==> src/rtl/stream_collect.sv <==
// Purpose: merge IN_NB beat streams in strict fixed order, CHUNK_NB beats per input per round.
// Latency: 0 cycles by default; 1 cycle via 2-entry skid buffer when STREAM_COLLECT_OUT_PIPE_EN is defined.
// Backpressure: only the selected input sees ready; a stalled output or idle selected input freezes the round.
module stream_collect #(
    parameter int OP_W     = 32,
    parameter int COEF     = 8,
    parameter int IN_NB    = 4,
    parameter int CHUNK_NB = 2
) (
    input  logic                                        clk,
    input  logic                                        s_rst_n,
    input  logic [IN_NB-1:0][COEF-1:0][OP_W-1:0]        in_data,
    input  logic [IN_NB-1:0]                            in_vld,
    output logic [IN_NB-1:0]                            in_rdy,
    output logic [COEF-1:0][OP_W-1:0]                   out_data,
    output logic                                        out_vld,
    input  logic                                        out_rdy,
    output logic [((IN_NB > 1) ? $clog2(IN_NB) : 1)-1:0] out_src,
    output logic                                        out_last
);

    localparam int SRC_W = (IN_NB > 1) ? $clog2(IN_NB) : 1;
    localparam int CNT_W = (CHUNK_NB > 1) ? $clog2(CHUNK_NB) : 1;
    localparam logic [SRC_W-1:0] SEL_MAX = SRC_W'(IN_NB - 1);
    localparam logic [CNT_W-1:0] CNT_MAX = CNT_W'(CHUNK_NB - 1);

    typedef struct packed {
        logic [COEF-1:0][OP_W-1:0] dat;
        logic [SRC_W-1:0]          src;
        logic                      last;
    } beat_t;

    logic [SRC_W-1:0] sel;
    logic [CNT_W-1:0] cnt;
    logic             sel_rdy;
    logic             acc;
    beat_t            in_beat;

    assign in_beat.dat  = in_data[sel];
    assign in_beat.src  = sel;
    assign in_beat.last = (sel == SEL_MAX) && (cnt == CNT_MAX);
    assign acc          = in_vld[sel] & sel_rdy;

    always_comb begin
        in_rdy      = '0;
        in_rdy[sel] = sel_rdy;
    end

    // Round position only moves on an accepted beat from the selected input.
    always_ff @(posedge clk) begin
        if (!s_rst_n) begin
            sel <= '0;
            cnt <= '0;
        end else if (acc) begin
            if (cnt == CNT_MAX) begin
                cnt <= '0;
                sel <= (sel == SEL_MAX) ? '0 : sel + 1'b1;
            end else begin
                cnt <= cnt + 1'b1;
            end
        end
    end

`ifdef STREAM_COLLECT_OUT_PIPE_EN
    beat_t main_q;
    beat_t skid_q;
    logic  main_vld;
    logic  skid_vld;

    // Ready depends only on skid occupancy, so out_rdy never reaches in_rdy combinationally.
    assign sel_rdy = s_rst_n & ~skid_vld;

    always_ff @(posedge clk) begin
        if (!s_rst_n) begin
            main_vld <= 1'b0;
            skid_vld <= 1'b0;
        end else if (!main_vld || out_rdy) begin
            main_vld <= skid_vld | acc;
            skid_vld <= 1'b0;
            if (skid_vld) begin
                main_q <= skid_q;
            end else if (acc) begin
                main_q <= in_beat;
            end
        end else if (acc) begin
            skid_q   <= in_beat;
            skid_vld <= 1'b1;
        end
    end

    assign out_vld  = main_vld;
    assign out_data = main_q.dat;
    assign out_src  = main_q.src;
    assign out_last = main_q.last;
`else
    assign sel_rdy  = s_rst_n & out_rdy;
    assign out_vld  = s_rst_n & in_vld[sel];
    assign out_data = in_beat.dat;
    assign out_src  = in_beat.src;
    assign out_last = in_beat.last;
`endif

endmodule

==> config.mk <==
export PLATFORM = ihp-sg13g2
export DESIGN_NAME = stream_collect
export DESIGN_NICKNAME = d
export VERILOG_FILES = /design/src/rtl/stream_collect.sv
export SDC_FILE = /design/constraint.sdc
export NUM_CORES = 1
export LEC_CHECK = 0
export BUFFER_PORTS_ARGS = -buffer_cell sg13g2_buf_2
export CAP_MARGIN = 10
export CORE_AREA = 18 18 423 426
export DETAILED_ROUTE_END_ITERATION = 12
export DIE_AREA = 0 0 441 444
export PLACE_DENSITY_LB_ADDON = 0.2
export SYNTH_ARGS = -nofsm -noshare
export SYNTH_HDL_FRONTEND = slang
export SYNTH_SLANG_ARGS = --single-unit
==> constraint.sdc <==
create_clock -name clk -period 0.9 [get_ports clk]
set_input_delay 0.09 -clock clk [delete_from_list [all_inputs] [get_ports clk]]
set_output_delay 0.09 -clock clk [all_outputs]
set_load 0.02 [all_outputs]
==> summary.txt, run 1 <==
Status
  – Outcome: finished, violations left
  – Failing checks: negative setup slack

Job
  – Max-Cap Viols: 0

Clocking
  – Skew-Pair Late Insertion Delay: 0.12 ns
  – CTS Buf Count: 3
  – H-tree depth: 1
  – CTS root buf: buf_16
  – Clock transition at the registers of the reported paths: roughly 0.020 ns
  – TritonCTS clock tree: built
  – Clk buf depth: 2
  – Clock sinks: 3

Global route
  – First-pass GRT wire length: about 190,000 um
  – GR Overflow Total: 0
  – GRT Total Usage: 9.90%
  – Maximum number of pins on one net before global-route repair: 9
  – Initial antenna violation count: 23
  – Vias in the first global route: 12,322

Synthesis
  – Synth Area per Inst: around 32 sq um
  – Netlist cell types: 18
  – Post-synthesis mux area share: between 80 and 90%
  – Post-synth top area share: between 80% and 90%
  – Seq/Total Area, Yosys: about 1.3%
  – Synth area leaders: mux4_1 (88%), buf_8 (6.1%), buf_2 (1.6%)
  – Syn Inst Count: about 340
  – Seq cells post-synth: 3
  – Compound-cell area share of the yosys netlist: less than 1%
  – XOR/XNOR Fraction of Synth Area: 0%
  – Synth warn: 1
  – Synth area leader: mux4_1
  – Simple-Gate Fraction of Synth Area: under 10%
  – Mapped cell area: 11,100 sq um
  – Largest family of logic cells by synthesized area: multiplexers

Drt
  – Drt pass-1 iters: 4
  – DR DRC count: 0
  – Wire per inst: between 90 and 100 um
  – Number of DRC markers in iteration 0: 647
  – Antenna Nets Post-Route: 0
  – Vias per cell: between 6 and 7
  – Final wirelength: 157,000 um
  – DR vias: roughly 11,000

Pwr
  – Maximum vdd ir drop: ~4.8 mV
  – Final Power: 5.63 mW
  – Static leakage: 8770 nW
  – P per Cell Area: between 200 and 250 nW/um^2

Floorplan
  – Die width: 441 um
  – Die Height: 444 um
  – Die area: between 150,000 and 200,000 sq um
  – Initial core utilization: between 6 and 7%
  – IO Count: roughly 1,300
  – N_taps: 0
  – Core ar.: 164,000 sq um
  – # rows: about 110

Worst setup path
  – CP arrival: roughly 1.2 ns
  – Crit path to: out_data[125]
  – Crit-path max FO: 7
  – Crit. Startpoint: out_src[1]
  – Worst R2R End: cnt
  – RR Startpoint: out_src[1]
  – Flop2flop setup slack: -0.25 ns
  – Crit path capture type: output port
  – Reg2Reg Depth: 6
  – Worst EP required: 0.81 ns
  – Kind of critical path: reg -> out
  – CP startpoint kind: flop

Worst hold path
  – WHS Path Cells: 3
  – Tightest Hold Check Type: in -> reg

Placement
  – HPWL Detailed: ~150,000 um
  – # placed instances: 1,719
  – Number of buffers added on ports: 1,294
  – DP Area: ~24,000 sq um
  – GP Congestion: between 0.7 and 0.8

STA
  – Final Hold Viols: 0
  – Worst Tran Pin Value: 0.166 ns
  – Fmax: between 700 and 800 MHz
  – Min Tclk post-route: roughly 1.3 ns
  – Setup ws final: -0.360 ns
  – Max-slew violations: 0
  – Fin Hold WS: about 0.21 ns
  – Number of max-fanout violations in the final report: 0
  – Final critical-path share of the clock period: 140%
  – Final setup fails: 266
  – RSZ-0062 raised after global routing: true
  – Skew final: about 0.00057 ns
  – Slew headroom: 93.4%

Cells and area
  – Leading cell type in the layout, fill and taps excluded: buf_2
  – Share of cells above drive strength 1: between 80% and 90%
  – Nets: between 2,000 and 3,000
  – Non-filler cells, final: between 1,500 and 2,000
  – Commonest non-fill, non-tap cells in the layout: buf_2 (1,154), mux4_1 (257), buf_4 (135)
  – Post-layout instance area: around 27,000 sq um
  – Area grow syn2layout: 143%
[metal layers]
metal | global-route usage [%] | up-vias | wire, um
Metal3 | 18.3 | 300 | 79500
Metal5 | 0.136 | - | 896
Metal1 | - | 4833 | -
Metal4 | 0.433 | 60 | 3040
Metal2 | 21.0 | 5627 | 74000
[Yosys cell counts]
cell type and number:
nor2_1 2, buf_1 5, a21o_1 2, nand4_1 1, buf_2 20, tiehi 1
buf_4 6, buf_8 29, nand3_1 3, a21oi_2 1, nor3_1 4, mux4_1 257
dfrbpq_1 3, a21oi_1 1, nand2_1 1, and2_1 3, and4_1 1, inv_1 4
[cell type report]
| class | instances | area (sq um) |
|---|---|---|
| Fill cell | 12010 | 137000 |
| Antenna cell | 2 | 10.9 |
| Sequential cell | 3 | 151 |
| Tie cell | 3 | 21.8 |
| Multi-Input combinational cell | 276 | 10000 |
| Clock inverter | 1 | 5.44 |
| Clock buffer | 3 | 136 |
| Timing Repair Buffer | 1454 | 16800 |
| Inverter | 4 | 32.7 |
[power breakdown]
group	switching [mW]	internal, mW
combinational	2.31	2.52
sequential	0.00258	0.188
clock	0.118	0.487
total	2.43	3.19
[how the worst min path moves through the flow]
stage	from	end	slack (ns)
floorplan	s_rst_n	cnt	0.20
global route	out_rdy	cnt	0.22
finish	out_rdy	cnt	0.21
CTS	out_rdy	cnt	0.20
detailed placement	s_rst_n	cnt	0.32
global placement	s_rst_n	cnt	0.32
[metrics by stage]
stage / TNS, ns / setup slack, ns / utilization, %
after global placement: -53.27 / -0.383 / 14.7
after CTS: -81.25 / -0.386 / 16.1
final: -62.55 / -0.360 / 16.6
after detailed placement: -55.90 / -0.644 / 14.7
after floorplan: 0 / 0.0106 / -
after global routing: -90.29 / -0.425 / 16.6
[critical path, stage by stage, from the launching register on]
cell	delay (ns)
dfrbpq_2	0.22
buf_16	0.12
buf_2	0.09
buf_8	0.08
buf_8	0.08
mux4_1	0.31
buf_8	0.13
[state kept, by name, summed over array words and instances, names as in the netlist]
name and flops:
out_src 2, cnt 1
[cells by family after synthesis]
group	Yosys count
and+or+nand+nor	15
other	1
DFF	3
AOI/OAI and AO/OA	4
muxes	257
buffers and inverters	64
[what timing repair did]
action / in CTS / in global routing
setup endpoints to repair: 267 / 267
hold buffers: 0 / 0
cloned: 0 / 0
gates resized for setup: 243 / 84
hold endpoints to repair: 0 / 0
setup buffers: 14 / 11
pin swaps: 7 / 1
Power figures use the tool's default switching activity.
==> run 2: changes to the inputs <==
--- a/config.mk
+++ b/config.mk
@@ -5,9 +5,10 @@
 export SDC_FILE = /design/constraint.sdc
 export NUM_CORES = 1
 export LEC_CHECK = 0
-export BUFFER_PORTS_ARGS = -buffer_cell sg13g2_buf_2
+export BUFFER_PORTS_ARGS = -buffer_cell sg13g2_buf_1
 export CAP_MARGIN = 10
 export CORE_AREA = 18 18 423 426
+export CTS_BUF_LIST = sg13g2_buf_2
 export DETAILED_ROUTE_END_ITERATION = 12
 export DIE_AREA = 0 0 441 444
 export PLACE_DENSITY_LB_ADDON = 0.2
==> run 2 against run 1 <==
  * The flow still finishes with violations (negative setup slack)
  * Power decreased by 10%
  * Setup slack improved by 0.027 ns
  * Final cell count increased by 0.52%
  * Wire length decreased by 2.4%
  * Non-clock buffer count increased by 7
  * Clock skew increased by 0.0019 ns
  * Global-route usage decreased by 0.18 points
  * Design area increased by 0.66%
  * First-iteration DRC count decreased by 20%
  * Register-to-register slack about the same
  * Largest power group unchanged
==> summary.txt, run 2 (same netlist as run 1, synthesis figures left out) <==
Clocking
  – Skew-Pair Late Insertion Delay: 0.14 ns (+0.02 ns)
  – Clock transition at the registers of the reported paths: 0.03 ns (about the same)
  – CTS Buf Count: 3 (unchanged)
  – TritonCTS clock tree: built
  – CTS root buf: buf_2
  – H-tree depth: 1 (unchanged)
  – Clk buf depth: 2 (unchanged)
  – Clock sinks: 3 (unchanged)

Placement
  – HPWL Detailed: 147,000 um (-2.2%)
  – GP Congestion: 0.674 (-5.5%)
  – # placed instances: 1,704 (-0.87%)
  – Number of buffers added on ports: 1,294 (unchanged)

Drt
  – Vias per cell: 6.01 (-3.0%)
  – Final wirelength: 154,000 um (-2.4%)
  – DR vias: 10,547 (-2.5%)
  – Number of DRC markers in iteration 0: 515 (-20%)
  – DR DRC count: 0 (unchanged)
  – Drt pass-1 iters: 4 (unchanged)
  – Antenna Nets Post-Route: 0 (unchanged)
  – Wire per inst: 87.5 um (-2.9%)

Worst setup path
  – CP startpoint kind: flop
  – Levels on crit path: 6 (unchanged)
  – Slowest cell on crit path: mux4_1
  – Flop2flop setup slack: -0.26 ns (about the same)
  – Crit path largest cell delay: 0.30 ns (about the same)
  – Worst path bufs/invs: 5 (unchanged)
  – RR Startpoint: out_src[1]
  – Worst R2R End: out_src[0]
  – Worst path cell trace: buf_1 -> buf_16 -> buf_1 -> buf_8 -> mux4_1 -> buf_8
  – Crit-path max FO: 6 (-1)
  – Crit. Startpoint: out_src[1]
  – Critical path's top delay family: buffers and inverters
  – CP arrival: 1.14 ns (-0.03 ns)
  – Worst EP required: 0.81 ns (about the same)
  – Reg2Reg Depth: 7 (+1)
  – Crit path capture type: output port
  – Kind of critical path: reg -> out
  – Crit path to: out_data[170]

Pwr
  – Combinational power share: 93.7% (+8.0 points)
  – P per Cell Area: 185 nW/um^2 (-11%)
  – Static leakage: 8770 nW (about the same)
  – Internal power: 2.65 mW (-17%)
  – Sw frac: 47.5% (+4.3 points)
  – Maximum vdd ir drop: 2.08 mV (-56%)
  – Register share of total power: 3.8% (+0.4 points)
  – Net Sw Power: 2.40 mW (-1.3%)
  – Final Power: 5.06 mW (-10%)
  – Clock share of power: 2.5% (-8.4 points)

STA
  – Fin Hold WS: 0.207 ns (-0.00334 ns)
  – Number of max-fanout violations in the final report: 0 (unchanged)
  – Final setup fails: 266 (unchanged)
  – Fmax: 811 MHz (+2.2%)
  – Min Tclk post-route: 1.23 ns (-0.0272 ns)
  – Final Hold Viols: 0 (unchanged)
  – Worst Tran Pin Value: 0.172 ns (+0.00538 ns)
  – Skew final: 0.00250 ns (+0.00192 ns)
  – Slew headroom: 93.1% (-0.21 points)
  – Setup ws final: -0.333 ns (+0.0272 ns)
  – Max-slew violations: 0 (unchanged)
  – RSZ-0062 raised after global routing: true
  – Final critical-path share of the clock period: 137% (-3.0 points)

Cells and area
  – Fin util: 16.7% (+0.11 points)
  – Commonest non-fill, non-tap cells in the layout: buf_1 (1,050), mux4_1 (257), buf_8 (183)
  – Leading cell type in the layout, fill and taps excluded: buf_1
  – Max reg flops: 2 (unchanged)
  – Nets: 2,783 (+0.25%)
  – Non-filler cells, final: 1,755 (+0.52%)
  – Share of cells above drive strength 1: 24.2% (-59 points)
  – Area grow syn2layout: 145%

Floorplan
  – Die area: 196,000 sq um (unchanged)
  – IO Count: 1,295 (unchanged)
  – N_taps: 0 (unchanged)
  – Initial core utilization: 6.81% (unchanged)
  – Die Height: 444 um (unchanged)
  – # rows: 107 (unchanged)
  – Core ar.: 164,000 sq um (unchanged)
  – Die width: 441 um (unchanged)

Global route
  – GR Overflow Total: 0 (unchanged)
  – Initial antenna violation count: 32 (+39%)
  – GRT Total Usage: 9.72% (-0.18 points)
  – First-pass GRT wire length: 184,000 um (-2.5%)
  – Vias in the first global route: 12,320 (-0.016%)
  – Maximum number of pins on one net before global-route repair: 9 (unchanged)

Worst hold path
  – WHS Path Cells: 3 (unchanged)
  – Tightest Hold Check Type: in -> reg

Status
  – Outcome: finished, violations left
  – Failing checks: negative setup slack

Job
  – Max-Cap Viols: 0 (unchanged)
==> run 2: how the worst min path moves through the flow <==
| stage | startpoint | end | slack (ns) |
|---|---|---|---|
| 2_1_floorplan | s_rst_n | cnt | 0.20 |
| 3_3_place_gp | out_rdy | cnt | 0.37 |
| 3_5_place_dp | out_rdy | cnt | 0.36 |
| 4_1_cts | out_rdy | cnt | 0.18 |
| 5_1_grt | out_rdy | cnt | 0.20 |
| 6_report | out_rdy | cnt | 0.21 |
==> run 2: repair_timing <==
| item | CTS | global route |
|---|---|---|
| pin swaps | 5 | 2 |
| endpoints found under the setup margin | 267 | 267 |
| setup buffers | 26 | 26 |
| hold buffers | 0 | 0 |
| resized for setup | 406 | 93 |
| endpoints found under the hold margin | 0 | 0 |
==> run 2: layout make-up <==
class / instances / area (sq um)
fillers: 11988 / 136000
repair buffers: 1461 / 17000
multi-input cells: 276 / 10000
flip-flops and latches: 3 / 151
inverters: 4 / 34.5
clock buffers: 3 / 27.2
diodes: 4 / 21.8
tie cells: 3 / 21.8
clock inverters: 1 / 5.44
==> run 2: per-layer routing <==
| layer | global-route usage [%] | vias up | wire [um] |
|---|---|---|---|
| Metal3 | 18.5 | 192 | 80100 |
| Metal4 | 0.201 | 70 | 1650 |
| Metal2 | 20.1 | 5439 | 70900 |
| Metal1 | - | 4846 | - |
| Metal5 | 0.148 | - | 926 |
==> run 2: power groups by stage <==
stage                     logic (mW)  clock network [mW]  registers [mW]
final                           4.74               0.127           0.190
after global routing            5.04               0.140           0.190
after CTS                       4.69               0.126           0.190
after detailed placement        4.21                   0           0.191
after global placement          4.24                   0           0.191
after floorplan                 1.20                   0           0.191
==> run 2: worst min-delay path, cell delays in order <==
cell and delay (ns):
buf_1 0.10, nand3_1 0.07, a21oi_2 0.05
==> run 2: per-stage QoR <==
| step | TNS [ns] | worst slack, ns | cell area, sq um |
|---|---|---|---|
| after detailed placement | -51.56 | -0.351 | 23100 |
| after CTS | -84.02 | -0.398 | 26100 |
| after global routing | -101.08 | -0.458 | 27300 |
| final | -65.15 | -0.333 | 27300 |
| after global placement | -48.98 | -0.340 | 23100 |
| after floorplan | 0 | 0.0106 | 11200 |
==> run 3: changes to the inputs <==
--- a/config.mk
+++ b/config.mk
@@ -7,10 +7,10 @@
 export LEC_CHECK = 0
 export BUFFER_PORTS_ARGS = -buffer_cell sg13g2_buf_1
 export CAP_MARGIN = 10
-export CORE_AREA = 18 18 423 426
+export CORE_AREA = 18 18 428 431
 export CTS_BUF_LIST = sg13g2_buf_2
 export DETAILED_ROUTE_END_ITERATION = 12
-export DIE_AREA = 0 0 441 444
+export DIE_AREA = 0 0 446 449
 export PLACE_DENSITY_LB_ADDON = 0.2
 export SYNTH_ARGS = -nofsm -noshare
 export SYNTH_HDL_FRONTEND = slang
==> constraint.sdc (replaced) <==
create_clock -name clk -period 1.6 [get_ports clk]
set_input_delay 0.16 -clock clk [delete_from_list [all_inputs] [get_ports clk]]
set_output_delay 0.16 -clock clk [all_outputs]
set_load 0.02 [all_outputs]
==> run 3 against run 2 <==
  * The flow now finishes without violations
  * Critical path type unchanged
  * Worst hold slack improved by 0.053 ns
  * Sequential power fell by 44%
  * Global-route usage fell by 0.075 points
  * Critical endpoint is now out_data[187]
  * Clock power fell by 40%
  * Clock skew rose by 0.00081 ns
  * Utilization fell by 3.6 points
  * Wire length rose by 2.8%
  * Sequential share of layout area rose by 0.12 points
  * Power fell by 51%
  * Via count fell by 0.23%
  * Non-clock buffer count fell by 56
==> summary.txt, run 3 (same netlist as run 1, synthesis figures left out) <==
Global route
  – GRT Total Usage: 9.65% (-0.075 points)
  – Initial antenna violation count: 35 (+9.4%)
  – Maximum number of pins on one net before global-route repair: 9 (unchanged)
  – GR Overflow Total: 0 (unchanged)
  – Vias in the first global route: 12,095 (-1.8%)
  – First-pass GRT wire length: 186,000 um (+1.3%)

STA
  – Skew final: 0.00331 ns (+0.000810 ns)
  – Setup ws final: 0.106 ns (+0.439 ns)
  – Number of max-fanout violations in the final report: 0 (unchanged)
  – RSZ-0062 raised after global routing: false
  – Final Hold Viols: 0 (unchanged)
  – Max-slew violations: 0 (unchanged)
  – Slew headroom: 86.8% (-6.3 points)
  – Min Tclk post-route: about 1.5 ns
  – Fin Setup TNS: 0 ns (+65.15 ns)
  – Final setup fails: 0 (-100%)
  – Fmax: 669 MHz
  – Worst Tran Pin Value: 0.330 ns (+0.158 ns)
  – Final critical-path share of the clock period: around 93%

Clocking
  – Post-cts sizing count: 0 (-100%)
  – Clock transition at the registers of the reported paths: 0.04 ns (about the same)
  – TritonCTS clock tree: built
  – Setup Buffers After CTS: 0 (-100%)
  – Skew-Pair Late Insertion Delay: 0.14 ns (about the same)
  – CTS root buf: buf_2
  – CTS Buf Count: 3 (unchanged)
  – Hold_buf cts: 0 (unchanged)
  – Clk buf depth: 2 (unchanged)
  – Clock sinks: 3 (unchanged)
  – H-tree depth: 1 (unchanged)

Pwr
  – Final Power: 2.49 mW (-51%)
  – Maximum vdd ir drop: 1.31 mV (-37%)
  – P per Cell Area: 113 nW/um^2 (-39%)
  – Static leakage: 9230 nW (+5.3%)

Cells and area
  – Fill count: 12,778 (+6.6%)
  – Leading cell type in the layout, fill and taps excluded: buf_1
  – Nets: 2,727 (-2.0%)
  – Sequential cell area: 147 sq um (-2.4%)
  – Area grow syn2layout: 97.4%
  – Share of cells above drive strength 1: 8.20% (-16 points)
  – Multi-input gate area: 9980 sq um (-0.31%)
  – Commonest non-fill, non-tap cells in the layout: buf_1 (1,270), mux4_1 (257), buf_8 (88)
  – Max reg flops: 2 (unchanged)

Worst setup path
  – CP startpoint kind: flop
  – Worst EP required: 1.44 ns (+0.63 ns)
  – CP arrival: 1.33 ns (+0.19 ns)
  – Kind of critical path: reg -> out
  – Crit-path max FO: 8 (+2)
  – Crit path capture type: output port

Placement
  – Number of buffers added on ports: 1,294 (unchanged)
  – Pre-CTS setup slack: 0.254 ns (+0.605 ns)
  – HPWL Detailed: 151,000 um (+3.0%)
  – GP Congestion: 0.684 (+1.6%)

Drt
  – DR vias: 10,523 (-0.23%)
  – Number of DRC markers in iteration 0: 559 (+8.5%)
  – Drt pass-1 iters: 4 (unchanged)
  – Antenna Nets Post-Route: 0 (unchanged)
  – Wire per inst: 93.1 um (+6.4%)
  – DR DRC count: 0 (unchanged)
  – Vias per cell: 6.20 (+3.2%)
  – Final wirelength: 158,000 um (+2.8%)

Worst hold path
  – Tightest Hold Check Type: in -> reg

Floorplan
  – Initial core utilization: 6.61% (-0.20 points)
  – IO Count: 1,295 (unchanged)
  – Die area: 200,000 sq um (+2.3%)
  – # rows: 109 (+1.9%)
  – N_taps: 0 (unchanged)
  – Die Height: 449 um (+1.1%)
  – Die width: 446 um (+1.1%)
  – Core ar.: 169,000 sq um (+3.1%)

Status
  – Outcome: finished, final reports clean

Job
  – Max-Cap Viols: 0 (unchanged)
run 3: worst paths after layout:
| path | startpoint | endpoint | slack, ns | cells after the start |
|---|---|---|---|---|
| setup / recovery | out_src[0] | out_data[187] | 0.11 | 5 |
| hold / removal | s_rst_n | cnt | 0.26 | 3 |
| hold reg to reg | cnt | cnt | 0.41 | 3 |
| setup reg to reg | out_src[1] | cnt | 0.42 | 6 |
run 3: power by group:
| part | switching (mW) | internal, mW | total [mW] |
|---|---|---|---|
| registers | 0.00131 | 0.105 | 0.106 |
| clock network | 0.0291 | 0.0385 | 0.0766 |
| logic | 1.29 | 1.02 | 2.31 |
| total | 1.32 | 1.16 | 2.49 |
run 3: metrics by stage:
step                      std cells  utilization (%)  hold WS (ns)  cell area, sq um
after floorplan                 346                -         0.270             11200
after global placement         1691             13.0         0.405             22000
after CTS                      1695             13.0         0.256             22000
after global routing           1696             13.0         0.261             22000
after detailed placement       1691             13.0         0.403             22000
final                          1696             13.0         0.260             22000
run 3: worst max-delay path, cell delays in order (launching register included):
cell      delay [ns]
dfrbpq_1        0.21
buf_8           0.11
buf_2           0.14
buf_1           0.30
mux4_1          0.24
buf_1           0.17
run 3: final cells by class:
cell class / instances / area share, %
antenna: 1 / 0.0247
clock buffer: 3 / 0.124
clock inverter: 1 / 0.0247
timing repair buffer: 1405 / 53.6
sequential: 3 / 0.668
multi-input combinational: 276 / 45.4
tie: 3 / 0.0990
inverter: 4 / 0.0990
run 3: metal layers:
metal   vias to the layer above  routed length (um)  GRT usage [%]
Metal5                        -                1400          0.212
Metal4                       96                3090          0.421
Metal3                      280               83000           18.4
Metal2                     5427               70400           19.5
Metal1                     4720                   -              -
